File: src/rtl/regalu_seq_pkg.sv
// Shared types and instruction-field layout for the register/ALU sequencer.
package regalu_seq_pkg;

  localparam int OP_W  = 3;
  localparam int REG_W = 4;

  localparam int OP_MSB  = 15;
  localparam int OP_LSB  = 13;
  localparam int WEN_BIT = 12;
  localparam int RD_MSB  = 11;
  localparam int RD_LSB  = 8;
  localparam int RS1_MSB = 7;
  localparam int RS1_LSB = 4;
  localparam int RS2_MSB = 3;
  localparam int RS2_LSB = 0;

  typedef enum logic [1:0] {
    ST_IDLE = 2'd0,
    ST_EXEC = 2'd1,
    ST_WB   = 2'd2
  } state_t;

endpackage

File: src/rtl/regalu_seq_rr_arb2.sv
// Two-way round-robin arbiter: a lone requester always wins, a tie goes to
// the requester that was not served last.
module rr_arb2 (
  input  logic       valid0,
  input  logic       valid1,
  input  logic       last,
  output logic [1:0] grant
);

  assign grant[0] = valid0 & (~valid1 | last);
  assign grant[1] = valid1 & (~valid0 | ~last);

endmodule

File: src/rtl/regalu_seq.sv
// Sequences one instruction at a time from two requesters through an external
// register-file/ALU datapath: IDLE -> EXEC (read/compute) -> WB (write/respond).
module regalu_seq
  import regalu_seq_pkg::*;
#(
  parameter int DATA_W  = 32,
  parameter int INSTR_W = 16
) (
  input  logic               clk,
  input  logic               rst,
  input  logic               req0_valid,
  output logic               req0_ready,
  input  logic [INSTR_W-1:0] req0_instr,
  input  logic               req1_valid,
  output logic               req1_ready,
  input  logic [INSTR_W-1:0] req1_instr,
  output logic               rsp_valid,
  output logic               rsp_id,
  output logic [DATA_W-1:0]  rsp_result,
  output logic               rsp_zero,
  output logic               busy,
  output logic [REG_W-1:0]   dp_read_reg1,
  output logic [REG_W-1:0]   dp_read_reg2,
  output logic [REG_W-1:0]   dp_write_reg,
  output logic [OP_W-1:0]    dp_alu_ctrl,
  output logic               dp_reg_write,
  input  logic [DATA_W-1:0]  dp_result,
  input  logic               dp_zero
);

  state_t               state_q, state_d;
  logic                 last_q;
  logic [INSTR_W-1:0]   instr_q;
  logic                 id_q;
  logic [DATA_W-1:0]    result_q;
  logic                 zero_q;
  logic [1:0]           grant;
  logic                 idle;
  logic                 accept;

  rr_arb2 u_arb (
    .valid0 (req0_valid),
    .valid1 (req1_valid),
    .last   (last_q),
    .grant  (grant)
  );

  assign idle       = (state_q == ST_IDLE);
  assign accept     = idle & (grant != 2'b00);
  assign req0_ready = idle & grant[0];
  assign req1_ready = idle & grant[1];

  always_ff @(posedge clk or posedge rst) begin
    if (rst) state_q <= ST_IDLE;
    else     state_q <= state_d;
  end

  always_comb begin
    state_d = state_q;
    unique case (state_q)
      ST_IDLE: if (accept) state_d = ST_EXEC;
      ST_EXEC: state_d = ST_WB;
      ST_WB:   state_d = ST_IDLE;
      default: state_d = ST_IDLE;
    endcase
  end

  // Instruction latch at accept; datapath result capture on the EXEC exit edge.
  always_ff @(posedge clk or posedge rst) begin
    if (rst) begin
      last_q   <= 1'b1;
      instr_q  <= '0;
      id_q     <= 1'b0;
      result_q <= '0;
      zero_q   <= 1'b0;
    end else begin
      if (accept) begin
        instr_q <= grant[1] ? req1_instr : req0_instr;
        id_q    <= grant[1];
        last_q  <= grant[1];
      end
      if (state_q == ST_EXEC) begin
        result_q <= dp_result;
        zero_q   <= dp_zero;
      end
    end
  end

  // All datapath controls decode from registered state only, so a reset
  // removes them combinationally and no input can glitch the write enable.
  always_comb begin
    dp_read_reg1 = '0;
    dp_read_reg2 = '0;
    dp_write_reg = '0;
    dp_alu_ctrl  = '0;
    dp_reg_write = 1'b0;
    if (!idle) begin
      dp_read_reg1 = instr_q[RS1_MSB:RS1_LSB];
      dp_read_reg2 = instr_q[RS2_MSB:RS2_LSB];
      dp_write_reg = instr_q[RD_MSB:RD_LSB];
      dp_alu_ctrl  = instr_q[OP_MSB:OP_LSB];
      dp_reg_write = (state_q == ST_WB) & instr_q[WEN_BIT];
    end
  end

  assign rsp_valid  = (state_q == ST_WB);
  assign rsp_id     = id_q;
  assign rsp_result = result_q;
  assign rsp_zero   = zero_q;
  assign busy       = !idle;

endmodule

File: config.mk
export PLATFORM = ihp-sg13g2
export DESIGN_NAME = regalu_seq
export DESIGN_NICKNAME = d
export VERILOG_FILES = /design/src/rtl/regalu_seq_pkg.sv /design/src/rtl/regalu_seq_rr_arb2.sv /design/src/rtl/regalu_seq.sv
export SDC_FILE = /design/constraint.sdc
export NUM_CORES = 1
export LEC_CHECK = 0
export BUFFER_PORTS_ARGS = -buffer_cell sg13g2_buf_2
export CAP_MARGIN = 20
export CORE_MARGIN = 22
export CORE_UTILIZATION = 49
export CTS_CLUSTER_DIAMETER = 150
export DETAILED_ROUTE_END_ITERATION = 10
export PLACE_DENSITY = 0.8
export SYNTH_ARGS = -nofsm -noshare
export SYNTH_HDL_FRONTEND = slang
export SYNTH_SLANG_ARGS = --single-unit
File: constraint.sdc
create_clock -name clk -period 1.7 [get_ports clk]
set_clock_uncertainty 0.05 [all_clocks]
set_input_delay 0.085 -clock clk [delete_from_list [all_inputs] [get_ports clk]]
set_output_delay 0.085 -clock clk [all_outputs]
set_load 0.02 [all_outputs]
# After elaboration in Yosys (flattened, before gate mapping)
# Cells that the tools add are included.
# op_classes
bitwise,11
n_reduce_logical,3
n_mux,8
n_eq_ne,3
# ops
op,count
$mux W16,1
$mux W4,3
$and A1 B1 Y1,6
$pmux W2 S2,1
$mux W3,1
$not A1 Y1,3
$eq A2 B1 Y1 const B,1
$eq A2 B2 Y1 const B,1
$logic_not A2 Y1,1
$mux W2,1
$ne A2 B1 Y1 const B,1
$or A1 B1 Y1,2
$reduce_bool A2 Y1,1
$logic_not A1 Y1,1
$mux W1,1
# word_totals
inputBits,69
output_inout_bits,54
word_cells,31
register_bits,53

# Logic depth before layout (Yosys ltp)
# Gate-level depths: netlist of run 1.
# depth
word_depth,7
depth_mapped,5
depth_no_buf,4

# By module
# A second synthesis of run 1 with hierarchy kept.
# hier_totals
cells_unflattened,160
area_unflattened_um2,4162.2
# by_module_without_submodules
module,cells_per_inst,instances,area_per_inst_um2
regalu_seq,156,1,4129.6
rr_arb2,4,1,32.7

# Worst setup path before layout of run 1
# Ideal clock, no wire load.
# synth_timing
path_type,register -> register
from,register state_q[0]
to,"register id_q, in the netlist rsp_id"
arrival_time_ps,679
path_buffers,0
path_stages_with_launch,5
setup_time_ps,133
path_slack_ps,838
cell_sequence,dfrbpq_1 > nor2_2 > inv_2 > nor3_1 > nor2_1
# synth_via
elab_chain_len,2
# synth_lines
item,line,source
from (decl),regalu_seq.sv:31,"state_t state_q, state_d;"
from (signal assigned),regalu_seq.sv:55,else state_q <= state_d;
$logic_not A2 Y1,regalu_seq.sv:48,assign idle = (state_q == ST_IDLE);
$and A1 B1 Y1,regalu_seq.sv:49,assign accept = idle & (grant != 2'b00);
to (signal assigned),regalu_seq.sv:79,id_q <= grant[1];
to (decl),regalu_seq.sv:34,logic id_q;
# No other way between the ends.
# A chain may end at the register's enable or synchronous reset.

# Worst setup path after layout of run 1
# layout_timing
from,register state_q[0]
to,output dp_read_reg1[1]
# layout_via
elab_chain_len,2
# layout_lines
item,line,source
$logic_not A2 Y1,regalu_seq.sv:48,
$mux W4,regalu_seq.sv:97,if (!idle) begin
to (decl),regalu_seq.sv:22,"output logic [REG_W-1:0] dp_read_reg1,"
# No other way between the ends.

==> results.md, run 1 <==
* First-pass GRT wire length at 17700 um
* DRC at 0
* Crit Path Class: flip-flop to primary output
* Starting DRT DRC Count at 142
* Final Routed Wirelength at 12200 um
* Setup TNS at 0 ns
* Power Density at 819 nW/um2
* Placed insts at 360
* Setup violations, final at 0
* WL per Instance at 29.0 um
* Switch share at 0.302
* RSZ-0062 raised after global routing: no
* CTS tree: built
* Largest net degree at the start of global routing at 9
* YS warnings at 1
* Clock sink count at 53
* Max Slew Vio Count at 0
* Post-synthesis net count at 289
* Die height at 142 um
* Syn Std Cell Area at 4700 um2
* Gpl congestion at 0.580
* Sequential power share at 0.508
* Die width at 142 um
* Num ports at 123
* Postcts setup bufs at 0
* Maximum vdd drop at 6.45 mV
* Crit-path slowest cell: dfrbpq_1
* CP endpoint kind: primary output
* Crit path cell chain: nor2_2 -> inv_2 -> buf_1 -> buf_1 -> and2_1 -> buf_2
* Clk pwr share at 0.086
* Worst Tran Pin Value at 0.293 ns
* Post-CTS Hold Buffers at 48
* Post-Synthesis Cells at 220
* DP HPWL at 8900 um
* Synth Flop Type: dfrbpq_1
* Drt first pass iters at 4
* Synth cell types at 19
* PortBufs at 122
* CP startpoint kind: flip-flop
* Synth top area cells: dfrbpq_1 (55%), mux2_1 (13%), a21oi_1 (6.6%)
* Hold WC Path Type: input port to flip-flop
* Most frequent cells in the layout: buf_2 (124), dfrbpq_1 (53), dlygate4sd3_1 (49)
* Final std cells w/o fill at 421
* Comb pwr share at 0.406
* Max-fanout violation count at 0
* Initial antenna violation count at 0
* Worst slew margin at 0.883
* Post-CTS Resized at 0
* Fmax achieved at 761 MHz
* N_diodes at 0
* Filler instances at 398
* Vias at 2367
* GRT Resource Usage Total at 0.0819
* FF+latch count, synth at 53
* CP max FO at 8
* Power Internal at 3.81 mW
* Sw power at 1.65 mW
* Row count at 25
* Die ar. at 20200 um2
* Tapcell Cnt at 0
* Total grt overflow at 0
* Clk buf depth at 2
* Htree depth at 3
* Antenna-violating nets left at 0
* Post-layout minimum cycle time at 1.31 ns
* Fraction of layout cells with a size suffix above 1 at 0.333
* Mean post-synth cell area at 21.4 um2
* Area grow syn2layout at 41.8%
* CTS root buf: buf_4
* Number of global-route vias before repair at 2500
* Final #Nets at 489
* Final Hold Vio Count at 0
* Total core area at 9210 um2
* Final worst-path cycle share at 0.773
* P_leak at 219 nW
* CP required at 1.56 ns
* Sequential fraction of the synthesis area at 0.552
* Worst-path clk slew at 0.05 ns
* Fraction of synthesized cell area taken by the top area cell type at 0.552
* Status: finished clean
* CP delay by family, top: buffers and inverters
* Buf+Inv Stages, Crit Path at 4
* Worst stage delay on the critical path at 0.20 ns
* Max-Cap Viols at 0
* Vias/cell at 5.62
* Most common cell after layout, fill and taps aside: buf_2
* Yosys top cell by area: dfrbpq_1
* CP arrival at 1.18 ns
* Worst-Skew Late Latency at 0.24 ns
* Initial Utilization at 0.511
* Cell mode on critical path: buf_1
* Clock buffer count from CTS at 9
final cells by class:
type                    count  area [um2]  share of cell area
flip-flops and latches     53        2600               0.389
repair buffers            209        2190               0.329
multi-input cells         143        1690               0.254
clock buffers               9         131              0.0196
inverters                   4        38.1             0.00571
clock inverters             3        16.3             0.00245
cells in the mapped netlist (2+ instances only):
| library cell | n |
|---|---|
| nor2_1 | 2 |
| nor2b_1 | 3 |
| o21ai_1 | 16 |
| and2_1 | 34 |
| mux2_1 | 33 |
| a21oi_1 | 34 |
| dfrbpq_1 | 53 |
| buf_4 | 9 |
| inv_2 | 2 |
| buf_8 | 10 |
| a221oi_1 | 16 |
power by group through the flow:
stage	Sequential (mW)	Clock [mW]	Combinational (mW)
2_1_floorplan	2.96	0	1.28
3_3_place_gp	2.77	0	2.12
3_5_place_dp	2.78	0	2.16
4_1_cts	2.76	0.478	2.23
5_1_grt	2.81	0.524	2.41
6_report	2.77	0.470	2.22
state kept, by name, summed over array words and instances, names as in the netlist:
register,cells
last_q,1
rsp_zero,1
instr_q,16
rsp_id,1
rsp_result,32
state_q,2
through the flow:
stage,instance area [um2],total power [mW],hold slack [ns],util,worst slack (ns)
after floorplan,4700,4.23,0.142,-,0.429
after global placement,5720,4.89,0.210,0.621,0.578
after detailed placement,5720,4.94,0.211,0.621,0.509
after CTS,6650,5.47,0.000619,0.723,0.361
after global routing,6670,5.74,0.0188,0.724,0.254
final,6670,5.46,0.0245,0.724,0.386
metal layers:
| layer | share of wire | vias to the layer above | wire [um] | track usage |
|---|---|---|---|---|
| Metal3 | 0.45 | 61 | 5430 | 0.126 |
| Metal5 | 0 | - | 0 | 0 |
| Metal4 | 0.032 | 0 | 386 | 0.00165 |
| Metal2 | 0.52 | 1074 | 6380 | 0.210 |
| Metal1 | - | 1232 | - | - |
final timing paths:
check	slack [ns]	end	cells past startpoint	startpoint
worst max-delay path	0.39	dp_read_reg1[1]	6	state_q[0]
min in group asynchronous	0.16	instr_q[5]	2	rst
worst max register to register	0.51	rsp_result[10]	4	state_q[0]
worst min-delay path	0.02	last_q	3	req0_valid
worst min register to register	0.24	instr_q[10]	2	instr_q[10]
max in group asynchronous	0.97	rsp_result[13]	4	rst
tightest hold or removal path, cell delays in order:
cell and delay [ns]:
buf_2 0.09, a21oi_1 0.07, nor2_1 0.04
cells by family (layout without fill, tap and decap cells):
kind of cell,after synthesis,count (layout),synth area share
AOI/OAI and AO/OA,66,66,0.146
buffers and inverters,24,225,0.0876
DFF,53,53,0.552
muxes,33,33,0.127
and+or+nand+nor,44,44,0.0872
(Power assumes the default switching activity.)
==> inputs of run 2 (changes only) <==
--- a/config.mk
+++ b/config.mk
@@ -5,13 +5,14 @@
 export SDC_FILE = /design/constraint.sdc
 export NUM_CORES = 1
 export LEC_CHECK = 0
+export ABC_AREA = 1
 export BUFFER_PORTS_ARGS = -buffer_cell sg13g2_buf_2
 export CAP_MARGIN = 20
 export CORE_MARGIN = 22
-export CORE_UTILIZATION = 49
+export CORE_UTILIZATION = 43
 export CTS_CLUSTER_DIAMETER = 150
 export DETAILED_ROUTE_END_ITERATION = 10
-export PLACE_DENSITY = 0.8
+export PLACE_DENSITY = 0.75
 export SYNTH_ARGS = -nofsm -noshare
 export SYNTH_HDL_FRONTEND = slang
 export SYNTH_SLANG_ARGS = --single-unit
==> constraint.sdc (replaced) <==
create_clock -name clk -period 1.15 [get_ports clk]
set_clock_uncertainty 0.05 [all_clocks]
set_input_delay 0.0575 -clock clk [delete_from_list [all_inputs] [get_ports clk]]
set_output_delay 0.0575 -clock clk [all_outputs]
set_load 0.02 [all_outputs]
==> results.md, run 2 <==
* Status: finished clean
* Synth Flop Type: dfrbpq_1
* Final worst-path cycle share at 0.965
* Die width at 146 um (+2.5%)
* CP startpoint kind: flip-flop
* Num ports at 123 (unchanged)
* Final Routed Wirelength at 11500 um (-5.7%)
* CTS root buf: buf_4
* Die height at 146 um (+2.5%)
* Synth cell count leaders: dfrbpq_1 (53), nand3_1 (50), nand2_1 (49)
* Largest net degree at the start of global routing at 9 (unchanged)
* Number of global-route vias before repair at 2489 (-0.44%)
* Worst Tran Pin Value at 0.216 ns (-0.0765 ns)
* Total grt overflow at 0 (unchanged)
* Min-delay src: req1_instr[15]
* Final core utilization at 0.639 (-0.0851)
* Antenna-violating nets left at 0 (unchanged)
* Gpl congestion at 0.556 (-4.1%)
* Area grow syn2layout at 43.4%
* Synth top area cells: dfrbpq_1 (59%), mux2_1 (13%), nand3_1 (10%)
* Reg2reg start: state_q[1]
* Hold depth at 5 (+2)
* GRT Resource Usage Total at 0.0747 (-0.00715)
* Yosys top cell by area: dfrbpq_1
* Mean post-synth cell area at 19.3 um2 (-9.8%)
* Worst Hold Endpoint: instr_q[15]
* Post-layout minimum cycle time at 1.11 ns
* Row count at 26 (+4.0%)
* Total core area at 9950 um2 (+8.1%)
* PortBufs at 122 (unchanged)
* YS warnings at 1 (unchanged)
* Initial Utilization at 0.446 (-0.0651)
* Fmax achieved at 901 MHz
* P_leak at 272 nW (+24%)
* Syn Std Cell Area at 4440 um2 (-5.7%)
* Crit Path Class: flip-flop to primary output
* Max-fanout violation count at 0 (unchanged)
* Maximum vdd drop at 9.99 mV (+55%)
* Worst-path clk slew at 0.05 ns (about the same)
* Min Hold Slack at 0.0212 ns (-0.00324 ns)
* DRC at 0 (unchanged)
* Most frequent cell after synthesis: dfrbpq_1
* CP max FO at 8 (unchanged)
* FF+latch count, synth at 53 (unchanged)
* Vias at 2204 (-6.9%)
* Vias/cell at 5.27 (-6.2%)
* Sequential fraction of the synthesis area at 0.585 (+0.0332)
* CP required at 1.04 ns (-0.52 ns)
* Filler instances at 505 (+27%)
* DP HPWL at 8610 um (-3.3%)
* Worst R2R Setup Slack at 0.05 ns (-0.46 ns)
* Most frequent cells in the layout: buf_2 (133), dfrbpq_1 (53), nand3_1 (50)
* Drt first pass iters at 4 (unchanged)
* WL per Instance at 27.5 um (-5.1%)
* Most common cell after layout, fill and taps aside: buf_2
* First-pass GRT wire length at 17400 um (-1.7%)
* Worst slew margin at 0.914 (+0.0305)
* Fraction of synthesized cell area taken by the top area cell type at 0.585 (+0.0332)
* Die ar. at 21200 um2 (+5.1%)
* Max reg flops at 32 (unchanged)
* Hold WC Path Type: input port to flip-flop
* CP endpoint kind: primary output
* CTS tree: built
* Final Hold Vio Count at 0 (unchanged)
* Post-Synthesis Cells at 230 (+4.5%)
* Setup violations, final at 0 (unchanged)
* Htree depth at 3 (unchanged)
* FF-to-FF End: instr_q[2]
* Tapcell Cnt at 0 (unchanged)
* Initial antenna violation count at 0 (unchanged)
* Clock sink count at 53 (unchanged)
* Clock buffer count from CTS at 9 (unchanged)
* Post-synthesis net count at 299 (+3.5%)
* N_diodes at 0 (unchanged)
* Worst-Skew Late Latency at 0.23 ns (about the same)
* Starting DRT DRC Count at 108 (-24%)
* CP arrival at 1.00 ns (-0.18 ns)
* Power Density at 1210 nW/um2 (+48%)
* Clk buf depth at 2 (unchanged)
* Reg2Reg Depth at 8 (+4)
* Max-Cap Viols at 0 (unchanged)
* Synth cell types at 15 (-4)
* Fraction of layout cells with a size suffix above 1 at 0.359 (+0.0263)
* Final #Nets at 486 (-0.61%)
* Max Slew Vio Count at 0 (unchanged)
==> run 2: layer usage <==
layer / global-route usage / vias to the layer above / routed length [um]
Metal1: - / 1191 / -
Metal2: 0.191 / 991 / 6340
Metal3: 0.117 / 22 / 5080
Metal4: 0 / 0 / 66
Metal5: 0 / - / 0
==> run 2: worst max path at each step <==
stage          startpoint              to  slack [ns]  cells after the start
4_1_cts        state_q[0]      req0_ready       0.003                      6
5_1_grt        state_q[1]      req0_ready       -0.04                      6
3_5_place_dp       last_q     instr_q[12]        0.12                      6
6_report       state_q[1]      req0_ready        0.04                      6
3_3_place_gp       last_q     instr_q[11]        0.16                      6
2_1_floorplan  state_q[0]  rsp_result[10]        0.21                      4
==> run 2: report_power, final <==
group	switching [mW]	internal, mW
Sequential	0.295	3.74
Clock	0.384	0.296
Combinational	1.53	1.46
Total	2.21	5.50
==> run 2: logic make-up (layout without fill, tap and decap cells) <==
kind of cell           Yosys count  in the layout  share of synthesized area
buffers and inverters           21            209                     0.0458
AO/OA/AOI/OAI                    2              2                    0.00491
AND/OR/NAND/NOR                121            121                      0.229
flip-flops                      53             53                      0.585
multiplexers                    33             33                      0.135
==> run 2: cell type report <==
type / instances / area (um2) / area share
clock buffer: 9 / 131 / 0.0205
clock inverter: 3 / 16.3 / 0.00257
inverter: 6 / 34.5 / 0.00542
multi-input combinational: 156 / 1640 / 0.257
sequential: 53 / 2600 / 0.408
timing repair buffer: 191 / 1950 / 0.306
==> run 2: worst max-delay path: stages (launching register included) <==
cell      delay [ns]
dfrbpq_1        0.20
nor2_2          0.11
nand3_1         0.11
buf_2           0.13
buf_4           0.10
inv_1           0.03
buf_2           0.09
==> run 2: per-stage QoR <==
| stage | instance area (um2) | setup WS, ns | power (mW) | instances | TNS [ns] |
|---|---|---|---|---|---|
| floorplan | 4440 | 0.209 | 5.84 | 230 | 0 |
| global placement | 5620 | 0.164 | 6.86 | 369 | 0 |
| detailed placement | 5620 | 0.116 | 6.92 | 369 | 0 |
| CTS | 6330 | 0.00263 | 7.69 | 416 | 0 |
| global route | 6360 | -0.0394 | 8.11 | 418 | -0.225 |
| finish | 6360 | 0.0401 | 7.70 | 418 | 0 |
==> run 2: repair_timing <==
action | CTS | global route
hold endpoints to repair | 33 | 0
setup buffers | 2 | 2
endpoints found under the setup margin | 10 | 11
pin swaps | 2 | 3
hold buffers | 33 | 0
resized for setup | 4 | 5
==> inputs of run 3 (changes only) <==
--- a/config.mk
+++ b/config.mk
@@ -8,11 +8,14 @@
 export ABC_AREA = 1
 export BUFFER_PORTS_ARGS = -buffer_cell sg13g2_buf_2
 export CAP_MARGIN = 20
+export CELL_PAD_IN_SITES_DETAIL_PLACEMENT = 2
+export CELL_PAD_IN_SITES_GLOBAL_PLACEMENT = 2
 export CORE_MARGIN = 22
-export CORE_UTILIZATION = 43
+export CORE_UTILIZATION = 27
 export CTS_CLUSTER_DIAMETER = 150
 export DETAILED_ROUTE_END_ITERATION = 10
-export PLACE_DENSITY = 0.75
+export PLACE_DENSITY = 0.74
+export RECOVER_POWER = 25
 export SYNTH_ARGS = -nofsm -noshare
 export SYNTH_HDL_FRONTEND = slang
 export SYNTH_SLANG_ARGS = --single-unit
==> results.md, run 3 (synthesized netlist as in run 2, its figures left out) <==
* Num ports at 123 (unchanged)
* Fin area at 6440 um2 (+1.3%)
* Worst slew margin at 0.900 (-0.0141)
* CP required at 1.22 ns (+0.18 ns)
* Vias at 2250 (+2.1%)
* Final Routed Wirelength at 13800 um (+20%)
* Starting DRT DRC Count at 53 (-51%)
* Max Slew Vio Count at 0 (unchanged)
* N_diodes at 0 (unchanged)
* Antenna-violating nets left at 0 (unchanged)
* CTS tree: built
* Row count at 33 (+27%)
* Metal3 wire len at 6210 um (+22%)
* Max reg flops at 32 (unchanged)
* Setup violations, final at 0 (unchanged)
* Area grow syn2layout at 45.3%
* Post-layout minimum cycle time at 1.08 ns (-0.0325 ns)
* Final #Nets at 494 (+1.6%)
* Fraction of layout cells with a size suffix above 1 at 0.352 (-0.00674)
* Switch share at 0.298 (+0.0114)
* Reg2reg start: state_q[0]
* Initial Utilization at 0.279 (-0.167)
* Total grt overflow at 0 (unchanged)
* Clk buf depth at 2 (unchanged)
* CTS root buf: buf_4
* Clock buffer count from CTS at 9 (unchanged)
* Gpl congestion at 0.547 (-1.6%)
* Comb pwr share at 0.402 (+0.014)
* Top Metal Used: Metal4
* Most frequent cells in the layout: buf_2 (130), dfrbpq_1 (51), nand3_1 (50)
* Hold WC Path Type: input port to flip-flop
* GRT Resource Usage Total at 0.0615 (-0.0133)
* Total power at 7.93 mW (+2.9%)
* Die ar. at 29600 um2 (+40%)
* PortBufs at 122 (unchanged)
* Final std cells w/o fill at 426 (+1.9%)
* Max-Cap Viols at 0 (unchanged)
* Drt first pass iters at 3 (-1)
* Sw power at 2.36 mW (+7.1%)
* PnR worst setup slack at 0.0726 ns (+0.0325 ns)
* Total core area at 15900 um2 (+60%)
* Power Density at 1230 nW/um2 (+1.6%)
* Clk pwr share at 0.089 (about the same)
* Largest net degree at the start of global routing at 9 (unchanged)
* Crit-path slowest cell: dfrbpq_2
* Worst stage delay on the critical path at 0.21 ns (about the same)
* CP arrival at 1.15 ns (+0.15 ns)
* Sequential power share at 0.509 (-0.015)
* CP max FO at 8 (unchanged)
* Fmax achieved at 928 MHz (+3.0%)
* Min Hold Slack at 0.0326 ns (+0.0114 ns)
* Number of global-route vias before repair at 2585 (+3.9%)
* Status: finished clean
* Tapcell Cnt at 0 (unchanged)
* Htree depth at 3 (unchanged)
* Worst Tran Pin Value at 0.251 ns (+0.0353 ns)
* Crit path cell chain: nor2b_1 -> buf_2 -> buf_4 -> mux2_1
* First-pass GRT wire length at 19600 um (+12%)
* Worst setup startpoint: state_q[0]
* Vias/cell at 5.28 (+0.17%)
* Max-fanout violation count at 0 (unchanged)
* Worst R2R Setup Slack at 0.07 ns (+0.02 ns)
* Initial antenna violation count at 0 (unchanged)
* Min-delay src: req1_instr[13]
* Final worst-path cycle share at 0.937 (-0.0283)
* WL per Instance at 32.3 um (+18%)
* Power Internal at 5.57 mW (+1.3%)
* Most common cell after layout, fill and taps aside: buf_2
* Placed insts at 370 (+0.27%)
* Final Hold Vio Count at 0 (unchanged)
* DRC at 0 (unchanged)
* Die width at 172 um (+18%)
* Worst-Skew Late Latency at 0.24 ns (about the same)
* Die height at 172 um (+18%)
* CP startpoint kind: flip-flop
* P_leak at 627 nW (+130%)
* DP HPWL at 10200 um (+19%)
* Worst-path clk slew at 0.05 ns (about the same)
* Metal2 WL at 7560 um (+19%)
* CP endpoint kind: flip-flop
* Metal4 WL post-DR at 2 um (-97%)
* Clock sink count at 53 (unchanged)
* Maximum vdd drop at 9.03 mV (-9.7%)
* Placed Instance Area at 5650 um2 (+0.48%)
* Crit Path Class: flip-flop to flip-flop
* RSZ-0062 raised after global routing: yes
* Post-Place Setup Slack at 0.0372 ns (-0.0791 ns)
==> run 3: cell count changes in the layout (fill, tap and decap cells not counted), sizes merged <==
cell | previous run | this run
buf | 167 | 175
==> run 3: metrics by stage <==
stage	setup TNS, ns	util
2_1_floorplan	0	-
3_3_place_gp	0	0.355
3_5_place_dp	0	0.355
4_1_cts	-0.00870	0.398
5_1_grt	-0.0183	0.405
6_report	0	0.405
==> run 3: power by group through the flow <==
stage          Sequential [mW]  Combinational (mW)  Clock [mW]
6_report                  4.04                3.18       0.706
3_5_place_dp              4.05                3.02           0
5_1_grt                   4.10                3.45       0.806
4_1_cts                   4.03                3.12       0.735
2_1_floorplan             4.33                1.50           0
3_3_place_gp              4.04                2.97           0
==> run 3: routing by layer <==
metal   up-vias  track usage
Metal1     1210            -
Metal2     1038        0.155
Metal3        2       0.0978
Metal4        0            0
Metal5        -            0
==> run 3: critical path, delay by kind of cell, from the launching register on <==
family | cells | cell delay [ns]
DFF | 1 | 0.21
buffers and inverters | 2 | 0.36
muxes | 1 | 0.17
and+or+nand+nor | 1 | 0.16
==> run 3: cell type report <==
class	instances	area, um2
sequential	53	2600
clock buffer	9	131
multi-input combinational	156	1640
clock inverter	3	16.3
inverter	6	34.5
fill	1068	9480
timing repair buffer	199	2030
==> run 3: what timing repair did <==
| action | CTS | global route |
|---|---|---|
| setup endpoints to repair | 9 | 29 |
| gates resized for setup | 2 | 9 |
| hold buffers | 33 | 0 |
| setup buffers | 1 | 11 |
| endpoints found under the hold margin | 33 | 0 |
| pin swaps | 1 | 4 |
==> run 3: worst paths after layout <==
check | endpoint | depth (start not counted)
max | rsp_result[15] | 4
min | instr_q[13] | 5
max reg2reg | rsp_result[15] | 4
min reg2reg | instr_q[9] | 2
max in group asynchronous | rsp_result[23] | 4
min in group asynchronous | rsp_result[11] | 3
